`config.mk`:
```
export PLATFORM = ihp-sg13g2
export DESIGN_NAME = mem_hs_pipe
export DESIGN_NICKNAME = d
export VERILOG_FILES = /design/src/rtl/mem_hs_pipe_pkg.sv /design/src/rtl/mem_rd_pipe.sv /design/src/rtl/mem_hs_pipe.sv
export SDC_FILE = /design/constraint.sdc
export NUM_CORES = 1
export LEC_CHECK = 0
export ABC_AREA = 0
export CORE_UTILIZATION = 40
export CTS_CLUSTER_SIZE = 6
export DETAILED_ROUTE_END_ITERATION = 8
export DONT_BUFFER_PORTS = 1
export HOLD_SLACK_MARGIN = 0.08
export PLACE_DENSITY = 0.55
export SLEW_MARGIN = 20
export SYNTH_ARGS = -nofsm -noshare
export SYNTH_HDL_FRONTEND = slang
export SYNTH_SLANG_ARGS = --single-unit
```
`constraint.sdc`:
```
create_clock -name clk_i -period 4.6 [get_ports clk_i]
set_input_delay 0.69 -clock clk_i [delete_from_list [all_inputs] [get_ports clk_i]]
set_output_delay 0.69 -clock clk_i [all_outputs]
set_load 0.01 [all_outputs]
```
`src/rtl/mem_hs_pipe_pkg.sv`:
```
// Shared definitions for the handshake memory: state encoding, default
// geometry reused by the testbench, and parameter legality helpers.
package mem_hs_pipe_pkg;

    localparam int unsigned DEF_WIDTH      = 16;
    localparam int unsigned DEF_DEPTH      = 64;
    localparam int unsigned DEF_ADDR_WIDTH = 6;
    localparam int unsigned DEF_RD_LAT     = 1;

    localparam int unsigned RD_LAT_MIN = 1;
    localparam int unsigned RD_LAT_MAX = 4;

    typedef enum logic {
        ST_IDLE  = 1'b0,
        ST_CLEAR = 1'b1
    } state_e;

    // True when a read latency lies in the supported pipeline range.
    function automatic bit rd_lat_ok(input int unsigned lat);
        return (lat >= RD_LAT_MIN) && (lat <= RD_LAT_MAX);
    endfunction

    // True when the address width can reach every word of the array.
    function automatic bit addr_width_ok(input int unsigned aw, input int unsigned depth);
        return (64'd1 << aw) >= 64'(depth);
    endfunction

endpackage

```
`src/rtl/mem_rd_pipe.sv`:
```
// Read-response pipeline: RD_LAT stages carrying {valid, err, data}.
// Data in each stage only moves with a valid response, so the last stage
// holds the previous response value between strobes.
module mem_rd_pipe #(
    parameter int unsigned WIDTH  = 16,
    parameter int unsigned RD_LAT = 1
) (
    input  logic             clk_i,
    input  logic             rst_i,
    input  logic             in_valid_i,
    input  logic             in_err_i,
    input  logic [WIDTH-1:0] in_data_i,
    output logic             out_valid_o,
    output logic             out_err_o,
    output logic [WIDTH-1:0] out_data_o
);

    logic [RD_LAT-1:0] valid_q;
    logic [RD_LAT-1:0] err_q;
    logic [WIDTH-1:0]  data_q [RD_LAT];

    // Shift responses one stage per cycle; reset flushes everything in flight.
    always_ff @(posedge clk_i or negedge rst_i) begin
        if (!rst_i) begin
            valid_q <= '0;
            err_q   <= '0;
            for (int i = 0; i < int'(RD_LAT); i++) begin
                data_q[i] <= '0;
            end
        end else begin
            valid_q[0] <= in_valid_i;
            err_q[0]   <= in_valid_i && in_err_i;
            if (in_valid_i) begin
                data_q[0] <= in_data_i;
            end
            for (int i = 1; i < int'(RD_LAT); i++) begin
                valid_q[i] <= valid_q[i-1];
                err_q[i]   <= err_q[i-1];
                if (valid_q[i-1]) begin
                    data_q[i] <= data_q[i-1];
                end
            end
        end
    end

    assign out_valid_o = valid_q[RD_LAT-1];
    assign out_err_o   = err_q[RD_LAT-1];
    assign out_data_o  = data_q[RD_LAT-1];

endmodule

```
`src/rtl/mem_hs_pipe.sv`:
```
// Single-port valid/ready memory with byte strobes, pipelined read
// responses, out-of-range error strobes and a self-timed clear sweep.
module mem_hs_pipe
    import mem_hs_pipe_pkg::*;
#(
    parameter int unsigned WIDTH      = DEF_WIDTH,
    parameter int unsigned DEPTH      = DEF_DEPTH,
    parameter int unsigned ADDR_WIDTH = DEF_ADDR_WIDTH,
    parameter int unsigned RD_LAT     = DEF_RD_LAT
) (
    input  logic                  clk_i,
    input  logic                  rst_i,
    input  logic                  valid_i,
    output logic                  ready_o,
    input  logic                  wr_rd_en_i,
    input  logic [ADDR_WIDTH-1:0] addr_i,
    input  logic [WIDTH-1:0]      wdata_i,
    input  logic [WIDTH/8-1:0]    wstrb_i,
    output logic [WIDTH-1:0]      rdata_o,
    output logic                  rvalid_o,
    output logic                  err_o,
    input  logic                  clear_i,
    output logic                  busy_o
);

    localparam int unsigned            NBYTES    = WIDTH / 8;
    localparam logic [ADDR_WIDTH:0]    DEPTH_LIM = (ADDR_WIDTH+1)'(DEPTH);
    localparam logic [ADDR_WIDTH-1:0]  LAST_ADDR = ADDR_WIDTH'(DEPTH - 1);

    // Elaboration-time parameter checks.
    if (!rd_lat_ok(RD_LAT)) begin : g_bad_rd_lat
        $error("mem_hs_pipe: RD_LAT must lie in 1..4");
    end
    if ((WIDTH % 8) != 0) begin : g_bad_width
        $error("mem_hs_pipe: WIDTH must be a multiple of 8");
    end
    if (!addr_width_ok(ADDR_WIDTH, DEPTH)) begin : g_bad_addr_width
        $error("mem_hs_pipe: ADDR_WIDTH too small for DEPTH");
    end

    state_e                state_q, state_d;
    logic [ADDR_WIDTH-1:0] cnt_q, cnt_d;
    logic                  rdy_en_q;
    logic                  wr_err_q;
    logic [WIDTH-1:0]      mem_q [DEPTH];

    logic             in_range;
    logic             accept;
    logic             wr_fire;
    logic             rd_fire;
    logic [WIDTH-1:0] rd_data;
    logic             pipe_err;

    // Comparison is done one bit wider so DEPTH == 2**ADDR_WIDTH still works.
    assign in_range = {1'b0, addr_i} < DEPTH_LIM;
    assign ready_o  = rdy_en_q && (state_q == ST_IDLE) && !clear_i;
    assign accept   = valid_i && ready_o;
    assign wr_fire  = accept && wr_rd_en_i;
    assign rd_fire  = accept && !wr_rd_en_i;
    assign rd_data  = in_range ? mem_q[addr_i] : '0;
    assign busy_o   = (state_q == ST_CLEAR);

    // State, sweep counter, ready enable and write-error strobe registers.
    // NOTE: sequential state uses non-blocking assignments so every register
    // samples the pre-edge values regardless of statement order.
    always_ff @(posedge clk_i or negedge rst_i) begin
        if (!rst_i) begin
            state_q  <= ST_IDLE;
            cnt_q    <= '0;
            rdy_en_q <= 1'b0;
            wr_err_q <= 1'b0;
        end else begin
            state_q  <= state_d;
            cnt_q    <= cnt_d;
            rdy_en_q <= 1'b1;
            wr_err_q <= wr_fire && !in_range;
        end
    end

    // Next-state logic: IDLE serves requests, CLEAR walks every address once.
    // NOTE: defaults first so every path assigns every output and no latch forms.
    always_comb begin
        state_d = state_q;
        cnt_d   = cnt_q;
        case (state_q)
            ST_IDLE: begin
                if (clear_i) begin
                    state_d = ST_CLEAR;
                    cnt_d   = '0;
                end
            end
            ST_CLEAR: begin
                if (cnt_q == LAST_ADDR) begin
                    state_d = ST_IDLE;
                end else begin
                    cnt_d = cnt_q + 1'b1;
                end
            end
            default: state_d = ST_IDLE;
        endcase
    end

    // Storage array: sweep writes zero, accepted in-range writes honour strobes.
    // NOTE: the array has no reset; it is plain RAM initialised only by the sweep.
    always_ff @(posedge clk_i) begin
        if (state_q == ST_CLEAR) begin
            mem_q[cnt_q] <= '0;
        end else if (wr_fire && in_range) begin
            for (int b = 0; b < int'(NBYTES); b++) begin
                if (wstrb_i[b]) begin
                    mem_q[addr_i][8*b +: 8] <= wdata_i[8*b +: 8];
                end
            end
        end
    end

    mem_rd_pipe #(
        .WIDTH  (WIDTH),
        .RD_LAT (RD_LAT)
    ) u_rd_pipe (
        .clk_i       (clk_i),
        .rst_i       (rst_i),
        .in_valid_i  (rd_fire),
        .in_err_i    (!in_range),
        .in_data_i   (rd_data),
        .out_valid_o (rvalid_o),
        .out_err_o   (pipe_err),
        .out_data_o  (rdata_o)
    );

    assign err_o = pipe_err || wr_err_q;

endmodule
```
==> metrics.cfg, run 1 <==
[status]
status = finished, violations left
violations = max-fanout violations

[pwr]
ir_drop_mv = 3.08
p_leak_nw = 8540
p_seq_share_pct = 50.1
internal_power_mw = 20.8
power_mw = 25.1
powerDensity_nw_per_um2 = 235
swShare_pct = 16.9
switchingPower_mw = 4.24
pwr-share-clk_pct = 43.1
pwr-share-comb_pct = 6.9

[synthesis]
ys.flop_type = dfrbpq_1
netlist-cell-type-count = 38
yosysTopAreaCell = dfrbpq_1
post-synth-top-count-cell = mux2_1
synth_top_area_share_pct = 55.3
ys_seq_area_share_pct = 55.3
ys_top_cells_by_area = dfrbpq_1 55%, mux2_1 21%, mux4_1 11%, buf_4 3.6%, buf_8 2.0%
ys.warnings.count = 1
synthCells = 3416
synthTopCellsByCount = 1056 x mux2_1, 1049 x dfrbpq_1, 269 x mux4_1
synth.avg_cell_area_um2 = 27.2
netlist_area_um2 = 92900
synth-seq-cells = 1049

[cts]
cts_setup_buffers = 0
cts-htree-levels = 5
postCtsHoldBufs = 0
cts-root-buf = buf_16
cts_tree = built
insertion_delay_ns = 0.42
cts_sinks = 1049
cts_resized = 0
numCtsBuffers = 224
clk_pin_slew_ns = 0.02
clockBufferDepth = 4

[floorplan]
initial_core_util_pct = 40.2
tapCellCount = 0
pin_count = 49
rows = 127
core_area_um2 = 231000
fp.dieW_um = 517
dieArea_um2 = 267000
die_height_um = 517

[placed_design]
dp_hpwl_mm = 130
place_area_um2 = 95700
io_buffers = 0
gp_congestion = 0.472

[finish]
nFillCells = 12600
diodes = 0
area_growth_pct = 14.8
final_util_pct = 46.1
nets = 4500
finish.instance_area_um2 = 107000
drive_gt1_share_pct = 7.49
multi_input_area_um2 = 35200
ff_latch_area_um2 = 51400

[sta]
report.final.slew_viol_count = 0
hold_viol = 0
rsz0062_at_grt = no
setup_viol = 0
fmax_ghz = 0.325
fanout_violations = 4
tns_ns = 0
finalCriticalPeriod_ns = 3.08
tightest_slew_ns = 0.918
fin_skew_ns = 0.0120
fin_crit_sh_pct = 66.9
max_slew_margin_pct = 63.4

[route]
drtAntennaViolNets = 0
via_per_inst = 6.34
metal3WireLength_mm = 88.1
wl_metal4_mm = 5.00
wl_metal2_mm = 97.5
drtPass1Iterations = 5
drtIter0Drc = 1284
drc = 0
wirelength_mm = 191
wire_per_inst_um = 42.5
vias = 28400

[worst_hold_path]
holdPathStages = 1
hold_end = mem_q[2][13]
min_from = mem_q[2][13]
min_path_type = register to register

[worst_setup_path]
reg2reg_setup_slack_ns = 1.96
startpoint_type = input pin
crit_type = input pin to register
crit_arrival_ns = 3.37
reg2reg_to = mem_q[48][13]
required_ns = 4.90
critPathMaxFanout = 110
r2r_cells = 8
crit_path_end_kind = register
r2r-start = busy_o

[grt]
grt_pass1_wl_mm = 270
grt_max_degree = 243
grt_overflow = 0
grt_pass1_vias = 30800
antenna_found_initial = 1
track_usage_pct = 9.13

[job]
cap_viol_max_count = 0

layout by cell type, fill, tap and decap left out, types with 52 or more instances in the layout:
master    instances
mux2_1         1056
dfrbpq_1       1049
tiehi          1025
mux4_1          269
buf_16          239
buf_1           210
nor2_1          105
nand2_1          69
o21ai_1          56
nand2_2          52
flip-flops by register name, summed over array words and instances, names as in the netlist:
register,flops
busy_o,1
cnt_q,6
mem_q,1024
rdy_en_q,1
u_rd_pipe.out_data_o,16
u_rd_pipe.out_valid_o,1
worst max-delay path: stages:
cell and delay [ns]:
buf_8 0.33, nor2b_1 0.73, and3_2 0.30, a21oi_2 0.12, nor2_1 0.65, mux2_1 0.29
cells by family after synthesis:
group	synth area share (%)
multiplexers	31.7
other	0.0156
AO/OA/AOI/OAI	1.86
buffers and inverters	6.72
AND/OR/NAND/NOR	4.42
flip-flops	55.3
per-layer routing:
layer	vias up	share of wire [%]	track usage (%)
Metal4	12	2.6	0.389
Metal1	14700	-	-
Metal5	-	0.056	0.00891
Metal2	13300	51	21.2
Metal3	448	46	15.4
area by class of cell:
type                    count  share of cell area, %
repair buffers            217                   1.53
clock buffers             239                   10.2
multi-input cells        1944                   33.1
tie cells                1026                   6.98
clock inverters             1                0.00511
inverters                   9                 0.0545
flip-flops and latches   1049                   48.2
per-stage QoR:
step	setup WS, ns	hold slack [ns]	cells
after floorplan	2.68	0.287	4440
after global placement	1.07	0.307	4242
after detailed placement	1.02	0.307	4242
after CTS	1.56	0.289	4482
after global routing	0.971	0.301	4485
final	1.52	0.313	4485
power groups by stage:
stage	clock [mW]	sequential [mW]	combinational, mW
3_3_place_gp	0	12.6	1.68
4_1_cts	10.8	12.5	1.68
6_report	10.8	12.5	1.72
2_1_floorplan	0	12.6	1.58
5_1_grt	11.2	12.5	1.90
3_5_place_dp	0	12.6	1.68
worst max-delay path by stage:
stage / startpoint / end / slack [ns] / depth (start not counted)
final: addr_i[2] / mem_q[22][12] / 1.52 / 6
after global routing: addr_i[2] / mem_q[22][8] / 0.97 / 6
after CTS: addr_i[2] / mem_q[22][8] / 1.56 / 5
after detailed placement: addr_i[2] / mem_q[22][8] / 1.02 / 5
after global placement: addr_i[2] / mem_q[22][12] / 1.07 / 5
after floorplan: addr_i[2] / u_rd_pipe.out_data_o[15] / 2.68 / 8
No activity file was read; power rests on OpenSTA's default activity.
==> run 2, diff against run 1 <==
--- a/config.mk
+++ b/config.mk
@@ -5,13 +5,13 @@
 export SDC_FILE = /design/constraint.sdc
 export NUM_CORES = 1
 export LEC_CHECK = 0
-export ABC_AREA = 0
+export ABC_AREA = 1
 export CORE_UTILIZATION = 40
 export CTS_CLUSTER_SIZE = 6
 export DETAILED_ROUTE_END_ITERATION = 8
 export DONT_BUFFER_PORTS = 1
 export HOLD_SLACK_MARGIN = 0.08
-export PLACE_DENSITY = 0.55
+export PLACE_DENSITY = 0.57
 export SLEW_MARGIN = 20
 export SYNTH_ARGS = -nofsm -noshare
 export SYNTH_HDL_FRONTEND = slang
==> constraint.sdc (replaced) <==
create_clock -name clk_i -period 2.7 [get_ports clk_i]
set_input_delay 0.405 -clock clk_i [delete_from_list [all_inputs] [get_ports clk_i]]
set_output_delay 0.405 -clock clk_i [all_outputs]
set_load 0.01 [all_outputs]
==> run 2 against run 1 <==
  * The flow still finishes with violations (max-fanout violations)
  * Power increased by 86%
  * Sequential share of layout area down 7.9 points
  * Sequential power grew 78%
  * First-iteration DRC count grew to 2.5 times the previous value
  * Critical path type is now register to register
==> metrics.cfg, run 2 <==
[job]
cap_viol_max_count = 0

[finish]
final_common_cell = nand2_1
final_util_pct = 46.6
largest_register_ffs = 1024
drive_gt1_share_pct = 10.6
area_growth_pct = 15.9
nets = 9085
finish.instance_area_um2 = 127000
layout_common_cells = 2745 x nand2_1, 1833 x nand3_1, 1049 x dfrbpq_1
largest_register = mem_q

[route]
via_per_inst = 5.89
wirelength_mm = 286
drtIter0Drc = 3218
drc = 0
vias = 53500
wire_per_inst_um = 31.5
drtAntennaViolNets = 0
drtPass1Iterations = 5

[synthesis]
post-synth-top-count-cell = nand2_1
ys.flop_type = dfrbpq_1
netlist-cell-type-count = 27
synth.avg_cell_area_um2 = 14.6
muxShareOfSynthArea_pct = 0
ys.warnings.count = 1
netlist_area_um2 = 110000
ys_top_cells_by_area = dfrbpq_1 47%, nand2_1 18%, nand3_1 15%, buf_16 3.0%, buf_4 2.6%
synthCells = 7528
synth-simple-area-share_pct = 38.9
synth_compound_area_share_pct = 2.30
synthTopCellsByCount = 2745 x nand2_1, 1833 x nand3_1, 1049 x dfrbpq_1
ys_seq_area_share_pct = 46.8
synth_comb_area_leader = simple AND/OR/NAND/NOR gates
yosysTopAreaCell = dfrbpq_1
synth_top_area_share_pct = 46.8
synth-seq-cells = 1049
synth_xor_area_share_pct = 0

[grt]
antenna_found_initial = 3
grt_overflow = 0
grt_pass1_wl_mm = 415
grt_pass1_vias = 52900
grt_max_degree = 617
track_usage_pct = 11.6

[worst_hold_path]
min_path_type = input pin to register

[worst_setup_path]
startpoint_type = register
crit_arrival_ns = 2.71
crit_path_end_kind = register
crit_type = register to register
required_ns = 3.01
critPathMaxFanout = 8

[sta]
fin_crit_sh_pct = 88.7
setup_viol = 0
hold_viol = 0
tightest_slew_ns = 0.587
fmax_ghz = 0.418
rsz0062_at_grt = no
fanout_violations = 2
finalCriticalPeriod_ns = 2.39
fin_skew_ns = 0.0136
whs_ns = 0.208
tns_ns = 0
report.final.slew_viol_count = 0
max_slew_margin_pct = 76.6

[floorplan]
die_height_um = 559
rows = 138
tapCellCount = 0
core_area_um2 = 273000
initial_core_util_pct = 40.2
dieArea_um2 = 313000
pin_count = 49
fp.dieW_um = 559

[status]
violations = max-fanout violations
status = finished, violations left

[cts]
cts_sinks = 1049
cts-htree-levels = 5
cts_tree = built
clk_pin_slew_ns = 0.02
cts_setup_buffers = 0
cts-root-buf = buf_16
clockBufferDepth = 4
insertion_delay_ns = 0.44
numCtsBuffers = 224

[placed_design]
dp_hpwl_mm = 203
gp_congestion = 0.471
io_buffers = 0
place_area_um2 = 116000

[pwr]
powerDensity_nw_per_um2 = 365
ir_drop_mv = 31.3
p_leak_nw = 9730
power_mw = 46.5

run 2: worst paths after layout:
path                              start  cells after the start                 endpoint  slack [ns]
max                              busy_o                     15            mem_q[44][10]        0.31
min                           addr_i[5]                      4  u_rd_pipe.out_data_o[3]        0.21
max reg2reg                      busy_o                     15            mem_q[44][10]        0.31
min reg2reg                mem_q[2][11]                      2             mem_q[2][11]        0.29
max in group asynchronous         rst_i                      3  u_rd_pipe.out_data_o[7]        1.63
min in group asynchronous         rst_i                      1    u_rd_pipe.out_valid_o        0.44
run 2: kinds of logic (layout without fill, tap and decap cells):
kind of cell	Yosys count	after routing
other	2	1030
AO/OA/AOI/OAI	277	277
buffers and inverters	995	1513
flip-flops	1049	1049
AND/OR/NAND/NOR	5205	5205
run 2: critical path: stages (launching register included):
cell      delay (ns)
dfrbpq_1        0.20
nor3_2          0.06
nand3_1         0.04
buf_1           0.15
inv_4           0.04
o21ai_1         0.10
buf_1           0.29
nand2_1         0.12
nand2_2         0.09
nand2_2         0.07
nor2_1          0.36
buf_2           0.26
nand3_1         0.11
buf_1           0.22
nand2_1         0.07
nand2_1         0.06
run 2: repair_timing:
action / in CTS / in global routing
gates resized for setup: 0 / 1
endpoints found under the setup margin: 0 / 7
hold endpoints to repair: 2 / 0
hold buffers: 4 / 0
run 2: area by class of cell:
type | count | area [µm²]
diodes | 4 | 21.8
clock buffers | 239 | 10800
clock inverters | 1 | 5.44
fillers | 16600 | 146000
inverters | 199 | 1120
multi-input cells | 5482 | 45200
flip-flops and latches | 1049 | 51400
tie cells | 1026 | 7450
repair buffers | 1074 | 11300
run 2: where the power goes:
part           internal, mW  switching [mW]
Combinational          1.62            3.98
Clock                  12.8            5.75
Sequential             21.9           0.355
Total                  36.4            10.1
run 2: routing by layer:
layer	global-route usage, %	routed length [µm]	part of all wire, %	vias up
Metal4	0.595	15100	5.3	26
Metal2	26.7	138000	48	25000
Metal3	19.5	132000	46	1447
Metal1	-	-	-	27100
Metal5	0.0379	533	0.19	-
run 2: stage by stage:
step           setup slack [ns]  instances
2_1_floorplan             0.931       8552
3_3_place_gp             -0.231       8822
3_5_place_dp             -0.101       8822
4_1_cts                   0.360       9066
5_1_grt                   0.150       9070
6_report                  0.306       9074
